File: src/rtl/corevx_ptw_pkg.sv
// Shared types and PTE field positions for the Sv32 page-table walker.
// Pure declarations, no logic.
package corevx_ptw_pkg;

  typedef enum logic [1:0] {
    IDLE     = 2'd0,
    WAIT_MEM = 2'd1,
    RESPOND  = 2'd2
  } state_e;

  localparam int PTE_V = 0;
  localparam int PTE_R = 1;
  localparam int PTE_W = 2;
  localparam int PTE_X = 3;
  localparam int PTE_U = 4;
  localparam int PTE_G = 5;
  localparam int PTE_A = 6;
  localparam int PTE_D = 7;

  localparam int          PTE_PPN_LSB    = 10;
  localparam logic [7:0]  BARE_ACCESSTAG = 8'hCF;

  // Byte address of a PTE: table base page, 10-bit index, 4-byte entries.
  function automatic logic [33:0] pte_addr(input logic [21:0] ppn, input logic [9:0] idx);
    return {ppn, idx, 2'b00};
  endfunction

endpackage

File: src/rtl/corevx_ptw_pte_check.sv
// Combinational Sv32 PTE classifier: leaf detect, fault detect, resulting physical page.
// Build option COREVX_PTW_AD_CHECK_EN: a leaf with A=0 is a page fault.
module corevx_ptw_pte_check
  import corevx_ptw_pkg::*;
(
  input  logic [31:0] pte,
  input  logic        level,
  input  logic [9:0]  vpn0,
  output logic        leaf,
  output logic        fault,
  output logic [21:0] phys
);

  logic unused_bits;

  always_comb begin
    leaf  = pte[PTE_R] | pte[PTE_X];
    fault = !pte[PTE_V] || (!pte[PTE_R] && pte[PTE_W]);
    // A level-1 leaf must map a 4 MiB aligned superpage.
    if (leaf && level && (pte[19:PTE_PPN_LSB] != 10'd0)) fault = 1'b1;
    if (!leaf && !level) fault = 1'b1;
`ifdef COREVX_PTW_AD_CHECK_EN
    if (leaf && !pte[PTE_A]) fault = 1'b1;
`endif
    phys = level ? {pte[31:20], vpn0} : pte[31:PTE_PPN_LSB];
  end

`ifdef COREVX_PTW_AD_CHECK_EN
  assign unused_bits = ^{pte[9:8], pte[PTE_D], pte[PTE_G], pte[PTE_U]};
`else
  assign unused_bits = ^{pte[9:8], pte[PTE_D], pte[PTE_A], pte[PTE_G], pte[PTE_U]};
`endif

endmodule

File: src/rtl/corevx_ptw.sv
// Sv32 page-table walker feeding the TLB write port; one walk in flight, options COREVX_PTW_AD_CHECK_EN / COREVX_PTW_DEBUG_EN.
// Bare: done 1 cycle after request; Sv32: one cycle per read plus a gap cycle and a respond cycle; requests while busy are dropped.
module corevx_ptw
  import corevx_ptw_pkg::*;
#(
  parameter int MEM_TIMEOUT   = 0,
  parameter bit disable_debug = 1'b0
) (
  input  logic        clk,
  input  logic        rst,
  input  logic        resolve_request,
  input  logic [19:0] resolve_virtual_address,
  input  logic        satp_mode,
  input  logic [21:0] satp_ppn,
  output logic        resolve_busy,
  output logic        resolve_done,
  output logic        resolve_pagefault,
  output logic        resolve_accessfault,
  output logic [19:0] virtual_address_w,
  output logic [7:0]  accesstag_w,
  output logic [21:0] phys_w,
  output logic        m_read,
  output logic [33:0] m_addr,
  input  logic        m_done,
  input  logic [31:0] m_rdata,
  input  logic        m_rerror
);

  localparam int TW = (MEM_TIMEOUT > 1) ? $clog2(MEM_TIMEOUT + 1) : 1;
  localparam logic [TW-1:0] CNT_LAST = TW'((MEM_TIMEOUT > 0) ? MEM_TIMEOUT - 1 : 0);

  state_e        state, state_next;
  logic          level;
  logic          gap;
  logic [TW-1:0] cnt;
  logic          rd_active;
  logic          rd_ok;
  logic          timeout_hit;
  logic          chk_leaf, chk_fault;
  logic [21:0]   chk_phys;

  corevx_ptw_pte_check u_pte_check (
    .pte   (m_rdata),
    .level (level),
    .vpn0  (virtual_address_w[9:0]),
    .leaf  (chk_leaf),
    .fault (chk_fault),
    .phys  (chk_phys)
  );

  // The gap cycle separates the two reads so the memory sees a fresh request edge.
  assign rd_active    = (state == WAIT_MEM) && !gap;
  assign rd_ok        = rd_active && m_done && !m_rerror;
  assign timeout_hit  = (MEM_TIMEOUT > 0) && rd_active && !m_done && (cnt == CNT_LAST);
  assign m_read       = rd_active;
  assign resolve_busy = (state != IDLE);
  assign resolve_done = (state == RESPOND);

  always_ff @(posedge clk) begin
    if (rst) state <= IDLE;
    else     state <= state_next;
  end

  always_comb begin
    state_next = state;
    case (state)
      IDLE: begin
        if (resolve_request) state_next = satp_mode ? WAIT_MEM : RESPOND;
      end
      WAIT_MEM: begin
        if (rd_active && m_done) begin
          if (m_rerror || chk_fault || chk_leaf) state_next = RESPOND;
        end else if (timeout_hit) begin
          state_next = RESPOND;
        end
      end
      RESPOND: state_next = IDLE;
      default: state_next = IDLE;
    endcase
  end

  always_ff @(posedge clk) begin
    if (rst) begin
      level               <= 1'b0;
      gap                 <= 1'b0;
      cnt                 <= '0;
      resolve_pagefault   <= 1'b0;
      resolve_accessfault <= 1'b0;
      virtual_address_w   <= '0;
      accesstag_w         <= '0;
      phys_w              <= '0;
      m_addr              <= '0;
    end else begin
      case (state)
        IDLE: begin
          if (resolve_request) begin
            virtual_address_w   <= resolve_virtual_address;
            resolve_pagefault   <= 1'b0;
            resolve_accessfault <= 1'b0;
            if (!satp_mode) begin
              phys_w      <= {2'b00, resolve_virtual_address};
              accesstag_w <= BARE_ACCESSTAG;
            end else begin
              level  <= 1'b1;
              gap    <= 1'b0;
              cnt    <= '0;
              m_addr <= pte_addr(satp_ppn, resolve_virtual_address[19:10]);
            end
          end
        end
        WAIT_MEM: begin
          if (gap) begin
            gap <= 1'b0;
            cnt <= '0;
          end else if (m_done && m_rerror) begin
            resolve_accessfault <= 1'b1;
            accesstag_w         <= 8'h00;
          end else if (rd_ok && chk_fault) begin
            resolve_pagefault <= 1'b1;
            accesstag_w       <= 8'h00;
          end else if (rd_ok && chk_leaf) begin
            phys_w      <= chk_phys;
            accesstag_w <= m_rdata[7:0];
          end else if (rd_ok) begin
            level  <= 1'b0;
            gap    <= 1'b1;
            cnt    <= '0;
            m_addr <= pte_addr(m_rdata[31:PTE_PPN_LSB], virtual_address_w[9:0]);
          end else if (timeout_hit) begin
            resolve_accessfault <= 1'b1;
            accesstag_w         <= 8'h00;
          end else begin
            cnt <= cnt + TW'(1);
          end
        end
        default: ;
      endcase
    end
  end

  if (!disable_debug) begin : g_debug
`ifdef COREVX_PTW_DEBUG_EN
    fault_excl: assert property (@(posedge clk) disable iff (rst)
      !(resolve_pagefault && resolve_accessfault));
`endif
  end

endmodule

File: config.mk
export PLATFORM = asap7
export DESIGN_NAME = corevx_ptw
export DESIGN_NICKNAME = d
export VERILOG_FILES = /design/src/rtl/corevx_ptw_pkg.sv /design/src/rtl/corevx_ptw_pte_check.sv /design/src/rtl/corevx_ptw.sv
export SDC_FILE = /design/constraint.sdc
export NUM_CORES = 1
export LEC_CHECK = 0
export BUFFER_PORTS_ARGS = -buffer_cell BUFx2_ASAP7_75t_R
export CAP_MARGIN = 30
export CORE_MARGIN = 0.5
export CORE_UTILIZATION = 53
export CORNER = BC
export DETAILED_ROUTE_END_ITERATION = 6
export PLACE_DENSITY_LB_ADDON = 0.1
export SLEW_MARGIN = 20
export SYNTH_ARGS = -nofsm -noshare
export SYNTH_HDL_FRONTEND = slang
export SYNTH_SLANG_ARGS = --single-unit
File: constraint.sdc
# times in ps, capacitances in fF
create_clock -name clk -period 380 [get_ports clk]
set_input_delay 38 -clock clk [delete_from_list [all_inputs] [get_ports clk]]
set_output_delay 38 -clock clk [all_outputs]
set_load 0.5 [all_outputs]
# Yosys cells after proc, flatten, opt, wreduce, memory -nomap -nowiden
# Cells that the tools add are included.
# word_totals
register_bits,90
in_bits,80
output_inout_bits,89
# classes
n_eq_ne,16
n_mux,54
bitwise,1
reduce_logical,31
# op_table
operator,n
$mux 34,7
$mux 22,6
$pmux 34 s2,1
$mux 8,6
$pmux 22 s2,1
$mux 1,22
$ne 2x2->1 const B,8
$pmux 8 s2,1
$logic_and 1x1->1,10
$mux 10,1
$ne 2x1->1 const B,5
$reduce_and 5->1,2
$reduce_bool 10->1,1
$mux 2,4
$pmux 1 s2,4
$reduce_and 8->1,1
$reduce_and 7->1,1
$logic_not 1->1,6
$reduce_and 3->1,2
$ne 4x1->1 const B,1
$pmux 2 s2,1
$reduce_and 4->1,1
$reduce_bool 2->1,2
$logic_or 1x1->1,3
5 further kinds,5

# Logic depth before layout (Yosys ltp)
# Gate-level depths: netlist of the first run.
# logic_depth
ltp_word,10
depth_mapped,8
ltp_nobuf,5

# Hierarchy
# A second synthesis of the first run with hierarchy kept.
# hier_totals
hier_cells,584
hier_area_um2,67.520
# modules_own_cells
mod,n_inst,cells_per_inst,area_per_inst_um2,seq_area_each_um2
corevx_ptw,1,539,63.846,25.661
corevx_ptw_pte_check,1,45,3.674,0.000

# Worst setup path before layout of the first run
# Ideal clock, no wire load.
# synth_path
path_type,reg-to-reg
from,register state[0]
to,register m_addr[10]
setup_time_ps,15.2
t_arrival_ps,214.3
required_time_ps,364.8
path_slack_ps,150.6
stages_incl_launch_ff,8
path_buffers,2
synth_period_minus_slack_ps,229.4
path_cell_list,DFFHQNx1 BUFx4f INVx3 AND4x2 AOI221x1 NAND3x2 BUFx3 AO21x1
# synth_via
elab_chain_len,7
# synth_rtl
element,line,text
"start, declared",corevx_ptw.sv:32,"state_e state, state_next;"
"start signal, assigned",corevx_ptw.sv:61,else state <= state_next;
$eq 2x1->1,"corevx_ptw.sv:52, corevx_ptw.sv:94",
$logic_and 1x1->1,corevx_ptw.sv:52,assign rd_active = (state == WAIT_MEM) && !gap;
$logic_and 1x1->1 (2 in a row),corevx_ptw.sv:53,assign rd_ok = rd_active && m_done && !m_rerror;
$logic_and 1x1->1 (on tied branches),"corevx_ptw.sv:121, corevx_ptw.sv:118",
$ne 2x2->1 (no source line),--,
$reduce_and 8->1 (no source line),--,
"end signal, assigned",corevx_ptw.sv:107,"m_addr <= pte_addr(satp_ppn, resolve_virtual_address[19:10]);"
"end signal, assigned",corevx_ptw.sv:128,"m_addr <= pte_addr(m_rdata[31:PTE_PPN_LSB], virtual_address_w[9:0]);"
"end, declared",corevx_ptw.sv:23,"output logic [33:0] m_addr,"
# Parallel ways exist; a longest one is shown, timed or not.
# A chain may end at the register's enable or synchronous reset.

# Final worst setup path of the first run
# layout_path
from,register level
to,register level
# layout_via
elab_chain_len,7
# layout_rtl
element,line,text
"start, declared",corevx_ptw.sv:33,logic level;
"start signal, assigned",corevx_ptw.sv:84,level <= 1'b0;
"start signal, assigned",corevx_ptw.sv:104,level <= 1'b1;
"start signal, assigned",corevx_ptw.sv:125,level <= 1'b0;
$logic_and 1x1->1 (2 in a row),corevx_ptw_pte_check.sv:20,if (leaf && level && (pte[19:PTE_PPN_LSB] != 10'd0)) fault = 1'b1;
$mux 1,corevx_ptw_pte_check.sv:20,
$mux 1 *,corevx_ptw_pte_check.sv:21,if (!leaf && !level) fault = 1'b1;
$logic_and 1x1->1 *,corevx_ptw.sv:118,end else if (rd_ok && chk_fault) begin
$ne 2x2->1 (no source line) *,--,
$reduce_and 8->1 (no source line) *,--,
# Every way passes the cells marked *; elsewhere a longest branch is shown, timed or not.

==> reports/qor.txt, run 1 <==
R2r setup slk -> 82 ps
Total wire length -> 1730 µm
Cts bufs inserted -> 9
Synth unique cells -> 31
CP delay by family, top -> simple AND/OR/NAND/NOR gates
Design Power -> 944 µW
Area contributors post-synth -> DFFHQNx1 36%, OA211x2 9.1%, AO21x1 7.2%
H-tree levels -> 3
Post-cts resize count -> 0
Final hold vios -> 0
Worst setup SP type -> register
Period utilization -> 78.4%
Worst-path fanout max -> 45
Antenna viol nets, final -> 0
Dpl cells -> 795
N_diodes -> 0
Layout cell share with drive strength beyond 1 -> 37.3%
Avg Synthesized Cell Area -> 0.121 µm²
Area grow syn2layout -> 18.7%
WHS Endpoint -> accesstag_w[2]
TNS Setup -> 0 ps
Via count -> 6011
Slew @ Worst Pin -> 148 ps
Area share of xor/xnor cells in the synthesized design -> 0%
RR Endpoint -> level
Max Cap Viol -> 0
Max Freq -> 3350 MHz
Peak VDD IR -> 3.30 mV
Most common cell after layout, fill and taps aside -> BUFx2
Post-Syn Area -> 71.8 µm²
Non-Filler Instances -> 810
Crit path time final -> 298 ps
Synth top area share -> 35.7%
Leakage dissipation -> 0.0487 µW
Detail Placement HPWL -> 1210 µm
Critical path buffers and inverters -> 2
Min-delay worst type -> in -> reg
Slew headroom -> 53.8%
Simple-gate share of the synthesized area -> 20.6%
Fin. max-slew vios -> 0
Slowest CP cell -> NAND3x2
Worst path depth -> 6
Combinational fraction of design power -> 27.5%
Yosys top cell by area -> DFFHQNx1
Clock latency on the worst-skew pair -> 48 ps
Root Driver -> BUFx4
Post-layout net count -> 802
RSZ-0062 raised after global routing -> no
Die extent in y -> 12.6 µm
Sequential Area -> 25.7 µm²
WS Path Type -> reg -> reg
Worst Setup End Kind -> register
Global router's overall resource usage -> 13.4%
Largest net degree at the start of global routing -> 47
RR Startpoint -> level
Ys Warns -> 1
Port buffer count -> 164
Die width -> 12.6 µm
Crit path DAT -> 341 ps
CTS tree -> built
Endpoints failing setup -> 0
Area taken by multi-input logic gates -> 37.0 µm²
Internal power -> 668 µW
DR WL M4 -> 187 µm
Post-CTS Hold Buffers -> 0
Die area -> 160 µm²
Number of DRC markers in iteration 0 -> 193
Routed wl M3 -> 820 µm
Mapped Cells -> 593
Via count of the first global-routing pass -> 5758
Clock power share -> 27.8%
Compound-cell area share of the yosys netlist -> 30.8%
Global-route wire length before repair -> 2750 µm
CP peak stage delay -> 68 ps
CP required -> 423 ps
Crit-path cells -> INVx1 > AND2x2 > NAND3x1 > BUFx6f > NAND3x2 > AOI211x1
Hold path cells -> 2
DR WL/cell -> 2.13 µm
P_sw -> 276 µW
Sequential share of power -> 44.7%
Sequential share of the synthesized area -> 35.7%
Core ar. -> 131 µm²
Grt ovf -> 0
Pre-Repair DR Iteration Count -> 4
Starting Density -> 54.8%
Adder-Cell Fraction of Synth Area -> 0%
Placer congestion estimate -> 0.556
# fillers -> 723
Hold_sp -> m_rdata[2]
Postcts setup bufs -> 0
DRT M2 WL -> 649 µm
Clk pin slew, worst setup/hold paths -> 19 ps
Run status -> complete, no violations
Commonest cells after routing, fill and taps aside -> 165 x BUFx2, 107 x INVx1, 88 x DFFHQNx1
Switching portion of total power -> 29.2%
Main combinational cell family by area after synthesis -> compound AO/OA/AOI/OAI gates
Placement row count -> 42
FF-to-FF path depth -> 6
DR DRC count -> 0
Vias/cell -> 7.42
Clk buf depth -> 2
PD cells -> 11100 nW/µm²
#FFs+latches synth -> 88
I/O Pins -> 169
Layout Skew -> 2.88 ps
Clock sinks -> 88
worst register-to-register path: stages, from the launching register on:
cell and delay (ps):
DFFHQNx1 65, INVx1 45, AND2x2 22, NAND3x1 9, BUFx6f 21, NAND3x2 78, AOI211x1 53
how the worst max path moves through the flow:
stage	from	end	slack, ps
2_1_floorplan	state[0]	m_addr[10]	151
3_3_place_gp	state[0]	phys_w[11]	87
3_5_place_dp	state[0]	phys_w[16]	84
4_1_cts	state[0]	phys_w[19]	83
5_1_grt	state[0]	phys_w[16]	67
6_report	level	level	82
cell usage after synthesis, drive strengths merged:
| cell type | instances |
|---|---|
| INV | 108 |
| AOI221 | 16 |
| OR2 | 2 |
| TIELO | 1 |
| AOI21 | 22 |
| AND3 | 19 |
| AND4 | 42 |
| AO21 | 59 |
| NOR2 | 22 |
| AO32 | 5 |
| AOI211 | 19 |
| OR3 | 22 |
| AO22 | 1 |
| AND5 | 1 |
| AND2 | 20 |
| NAND2 | 22 |
| OA211 | 56 |
| NAND3 | 3 |
| OR5 | 1 |
| DFFHQN | 88 |
| OAI22 | 1 |
| OA22 | 1 |
| BUF | 57 |
| OR4 | 3 |
| AO221 | 2 |
flip-flops by register name, summed over array words and instances, names as in the netlist:
| signal | cells |
|---|---|
| virtual_address_w | 20 |
| gap | 1 |
| resolve_pagefault | 1 |
| accesstag_w | 8 |
| phys_w | 22 |
| level | 1 |
| resolve_accessfault | 1 |
| state | 2 |
| m_addr | 32 |
power groups by stage:
| stage | clock, µW | sequential, µW | combinational (µW) |
|---|---|---|---|
| after floorplan | 0 | 430 | 191 |
| after global placement | 0 | 434 | 256 |
| after detailed placement | 0 | 435 | 258 |
| after CTS | 264 | 422 | 259 |
| after global routing | 273 | 423 | 272 |
| final | 262 | 421 | 260 |
stage by stage:
step	hold WS [ps]	setup WS, ps	utilization, %	area, µm²
final	4.92	81.9	65.0	85.2
after detailed placement	40.0	83.6	63.4	83.1
after global placement	40.4	86.7	63.2	82.8
after floorplan	39.1	151	-	71.8
after CTS	3.35	83.1	65.0	85.2
after global routing	1.81	67.3	65.0	85.2
cells by family (layout without fill, tap and decap cells):
group / Yosys count / in the layout
buffers and inverters: 165 / 297
other: 1 / 2
and+or+nand+nor: 157 / 157
AOI/OAI and AO/OA: 182 / 182
DFF: 88 / 88
final cells by class:
class | count | share of cell area (%)
Clock buffer | 15 | 2.50
Inverter | 108 | 5.58
Multi-Input combinational cell | 339 | 43.4
Sequential cell | 88 | 30.1
Tap cell | 84 | 2.87
Tie cell | 2 | 0.103
Timing Repair Buffer | 174 | 15.5
routing by layer:
layer  up-vias  GRT usage (%)  share of wire, %
M4         101           3.50                11
M2        3105           31.9                38
M7           -              0             0.058
M6           2              0                 0
M5           2           4.42               3.8
M3         485           25.5                48
M1        2316              -                 -
(Power assumes the default switching activity.)
==> run 2: changes to the inputs <==
--- a/config.mk
+++ b/config.mk
@@ -5,10 +5,11 @@
 export SDC_FILE = /design/constraint.sdc
 export NUM_CORES = 1
 export LEC_CHECK = 0
+export ABC_AREA = 1
 export BUFFER_PORTS_ARGS = -buffer_cell BUFx2_ASAP7_75t_R
 export CAP_MARGIN = 30
 export CORE_MARGIN = 0.5
-export CORE_UTILIZATION = 53
+export CORE_UTILIZATION = 49
 export CORNER = BC
 export DETAILED_ROUTE_END_ITERATION = 6
 export PLACE_DENSITY_LB_ADDON = 0.1
==> constraint.sdc (replaced) <==
# times in ps, capacitances in fF
create_clock -name clk -period 250 [get_ports clk]
set_input_delay 25 -clock clk [delete_from_list [all_inputs] [get_ports clk]]
set_output_delay 25 -clock clk [all_outputs]
set_load 0.5 [all_outputs]
==> run 2 against run 1 <==
  * Die area increased by 19%
  * Largest cell class unchanged
  * First-iteration DRC count decreased by 34%
  * Setup slack got worse by 71 ps
  * Global-route usage decreased by 0.97 points
  * Utilization decreased by 5.0 points
  * Sequential power increased by 56%
  * Power increased by 80%
  * Combinational power increased to 2.6 times the previous value
  * Synthesized cell count increased by 12%
  * Clock skew increased by 0.84 ps
  * Final cell count increased by 15%
==> reports/qor.txt, run 2 <==
Non-Filler Instances -> 934 (+15%)
Postcts setup bufs -> 0 (unchanged)
Largest net degree at the start of global routing -> 76 (+62%)
Compound-cell area share of the yosys netlist -> 33.4% (+2.6 points)
Period utilization -> 95.6% (+17 points)
Clock latency on the worst-skew pair -> 50 ps (+2 ps)
Global-route wire length before repair -> 2990 µm (+8.5%)
Adder-Cell Fraction of Synth Area -> 0% (unchanged)
Post-layout net count -> 916 (+14%)
Area contributors post-synth -> DFFHQNx1 32%, NAND3x1 11%, OAI21x1 10%
Die width -> 13.8 µm (+9.1%)
Clk pin slew, worst setup/hold paths -> 23 ps (+4 ps)
Sequential share of the synthesized area -> 32.0% (-3.7 points)
TNS Setup -> 0 ps (unchanged)
DR WL/cell -> 2.05 µm (-3.6%)
R2r setup slk -> 11 ps (-71 ps)
Min-delay worst type -> in -> reg
Via count -> 6459 (+7.5%)
Post-place instance area -> 93.2 µm² (+12%)
Cts bufs inserted -> 9 (unchanged)
RR Startpoint -> state[1]
Total wire length -> 1920 µm (+11%)
Grt ovf -> 0 (unchanged)
Final hold vios -> 0 (unchanged)
Core ar. -> 162 µm² (+23%)
Avg Synthesized Cell Area -> 0.121 µm² (-0.32%)
Run status -> complete, no violations
Synth unique cells -> 23 (-26%)
Dpl cells -> 892 (+12%)
Hold_sp -> resolve_virtual_address[13]
Clk buf depth -> 2 (unchanged)
Number of DRC markers in iteration 0 -> 127 (-34%)
Area share of xor/xnor cells in the synthesized design -> 0% (unchanged)
Antenna viol nets, final -> 0 (unchanged)
RSZ-0062 raised after global routing -> no
Primary FF master, synth -> DFFHQNx1
I/O Pins -> 169 (unchanged)
Mapped Cells -> 664 (+12%)
Synth top area share -> 32.0% (-3.7 points)
Final Cell Area -> 97.1 µm² (+14%)
Crit path time final -> 239 ps (-59.2 ps)
Slew headroom -> 58.8% (+5.0 points)
Via count of the first global-routing pass -> 6119 (+6.3%)
Max Cap Viol -> 0 (unchanged)
Detail Placement HPWL -> 1440 µm (+19%)
WS Path Type -> reg -> reg
Endpoints failing setup -> 0 (unchanged)
Placement row count -> 47 (+12%)
DR DRC count -> 0 (unchanged)
Crit path DAT -> 275 ps (-66 ps)
Root Driver -> BUFx4
Fin. max-slew vios -> 0 (unchanged)
Max reg flops -> 32 (unchanged)
Design Power -> 1700 µW (+80%)
Most frequent cells after synthesis -> 113 x INVx1, 88 x DFFHQNx1, 69 x OAI21x1
Starting Density -> 49.5% (-5.2 points)
CP required -> 286 ps (-137 ps)
PD cells -> 17500 nW/µm² (+58%)
N_diodes -> 0 (unchanged)
Yosys top cell by area -> DFFHQNx1
Die extent in y -> 13.8 µm (+9.1%)
Worst setup SP type -> register
Ys Warns -> 1 (unchanged)
Layout cell share with drive strength beyond 1 -> 35.0% (-2.3 points)
FF-to-FF path depth -> 10 (+4)
Vias/cell -> 6.92 (-6.8%)
Die area -> 190 µm² (+19%)
Global router's overall resource usage -> 12.4% (-0.97 points)
Slew @ Worst Pin -> 132 ps (-15.9 ps)
#FFs+latches synth -> 88 (unchanged)
Post-Syn Area -> 80.1 µm² (+12%)
Placer congestion estimate -> 0.563 (+1.3%)
Most common cell after layout, fill and taps aside -> BUFx2
Area grow syn2layout -> 21.1%
Clock sinks -> 88 (unchanged)
Peak VDD IR -> 4.85 mV (+47%)
Leakage dissipation -> 0.0582 µW (+20%)
Worst-path fanout max -> 10 (-78%)
Top reg by flops -> m_addr
Largest registers -> m_addr: 32 flops, phys_w: 22 flops, virtual_address_w: 20 flops
Worst Setup End Kind -> register
Pre-Repair DR Iteration Count -> 3 (-1)
WHS Endpoint -> virtual_address_w[13]
Hold path cells -> 3 (+1)
H-tree levels -> 3 (unchanged)
Post-synth ARST share -> 0% (unchanged)
CTS tree -> built
Simple-gate share of the synthesized area -> 22.7% (+2.0 points)
RR Endpoint -> phys_w[2]
Layout Skew -> 3.73 ps (+0.842 ps)
Max Freq -> 4190 MHz (+25%)
Main combinational cell family by area after synthesis -> compound AO/OA/AOI/OAI gates
Port buffer count -> 164 (unchanged)
Cell with the most instances after synthesis -> INVx1
Commonest cells after routing, fill and taps aside -> 192 x BUFx2, 113 x INVx1, 88 x DFFHQNx1
[run 2: cell count changes after synthesis, sizes merged, moves of 41 or more]
cell | before | now
OA211 | 56 | 4
AND4 | 42 | 1
OAI21 | 0 | 69
NAND3 | 3 | 55
OA21 | 0 | 51
AOI21 | 22 | 67
[run 2: routing by layer]
layer / routed length [µm] / vias up / GRT usage (%)
M4: 152 / 116 / 2.74
M1: - / 2498 / -
M7: 0 / - / 0
M6: 0 / 0 / 0
M2: 739 / 3452 / 28.3
M3: 953 / 393 / 25.1
M5: 73 / 0 / 3.89
[run 2: per-stage QoR]
stage	setup WS [ps]	utilization, %	hold WS [ps]
after floorplan	28.4	-	30.6
after global placement	20.7	57.6	43.1
after detailed placement	18.7	57.6	43.1
after CTS	12.8	59.7	0.591
after global routing	1.45	60.0	0.428
final	11.1	60.0	2.21
[run 2: kinds of logic after synthesis]
kind of cell | Yosys count
buf+inv | 170
flops | 88
other cells | 1
compound gates | 246
simple gates | 159
[run 2: report_power, final]
group / switching [µW] / total, µW / internal (µW)
sequential: 24.5 / 655 / 630
clock: 198 / 377 / 179
combinational: 391 / 665 / 274
total: 613 / 1700 / 1080
[run 2: worst max-delay path, cell delays in order, from the launching register on]
cell and delay (ps):
DFFHQNx1 58, NAND2x2 22, NOR2x2 16, NAND2x2 16, NOR2x2 16, INVx2 11
AOI21x1 11, INVx2 24, BUFx6f 25, NAND3x1 10, AOI21x1 10
[run 2: layout make-up]
class,count,area (µm²)
tap,94,2.74
tie,2,0.0875
fill,903,64.7
clock buffer,12,1.66
inverter,117,5.21
clock inverter,3,0.262
multi-input combinational,405,45.0
sequential,88,25.7
timing repair buffer,213,16.5
[run 2: worst max path at each step]
stage | start | end
finish | state[1] | phys_w[2]
global placement | state[1] | phys_w[5]
CTS | state[1] | phys_w[1]
floorplan | state[0] | m_addr[19]
global route | state[1] | phys_w[4]
detailed placement | state[1] | phys_w[1]
[run 2: what timing repair did]
item | in CTS | in global routing
endpoints found under the setup margin | 0 | 0
gates resized for setup | 0 | 0
hold endpoints to repair | 30 | 6
hold buffers | 21 | 6
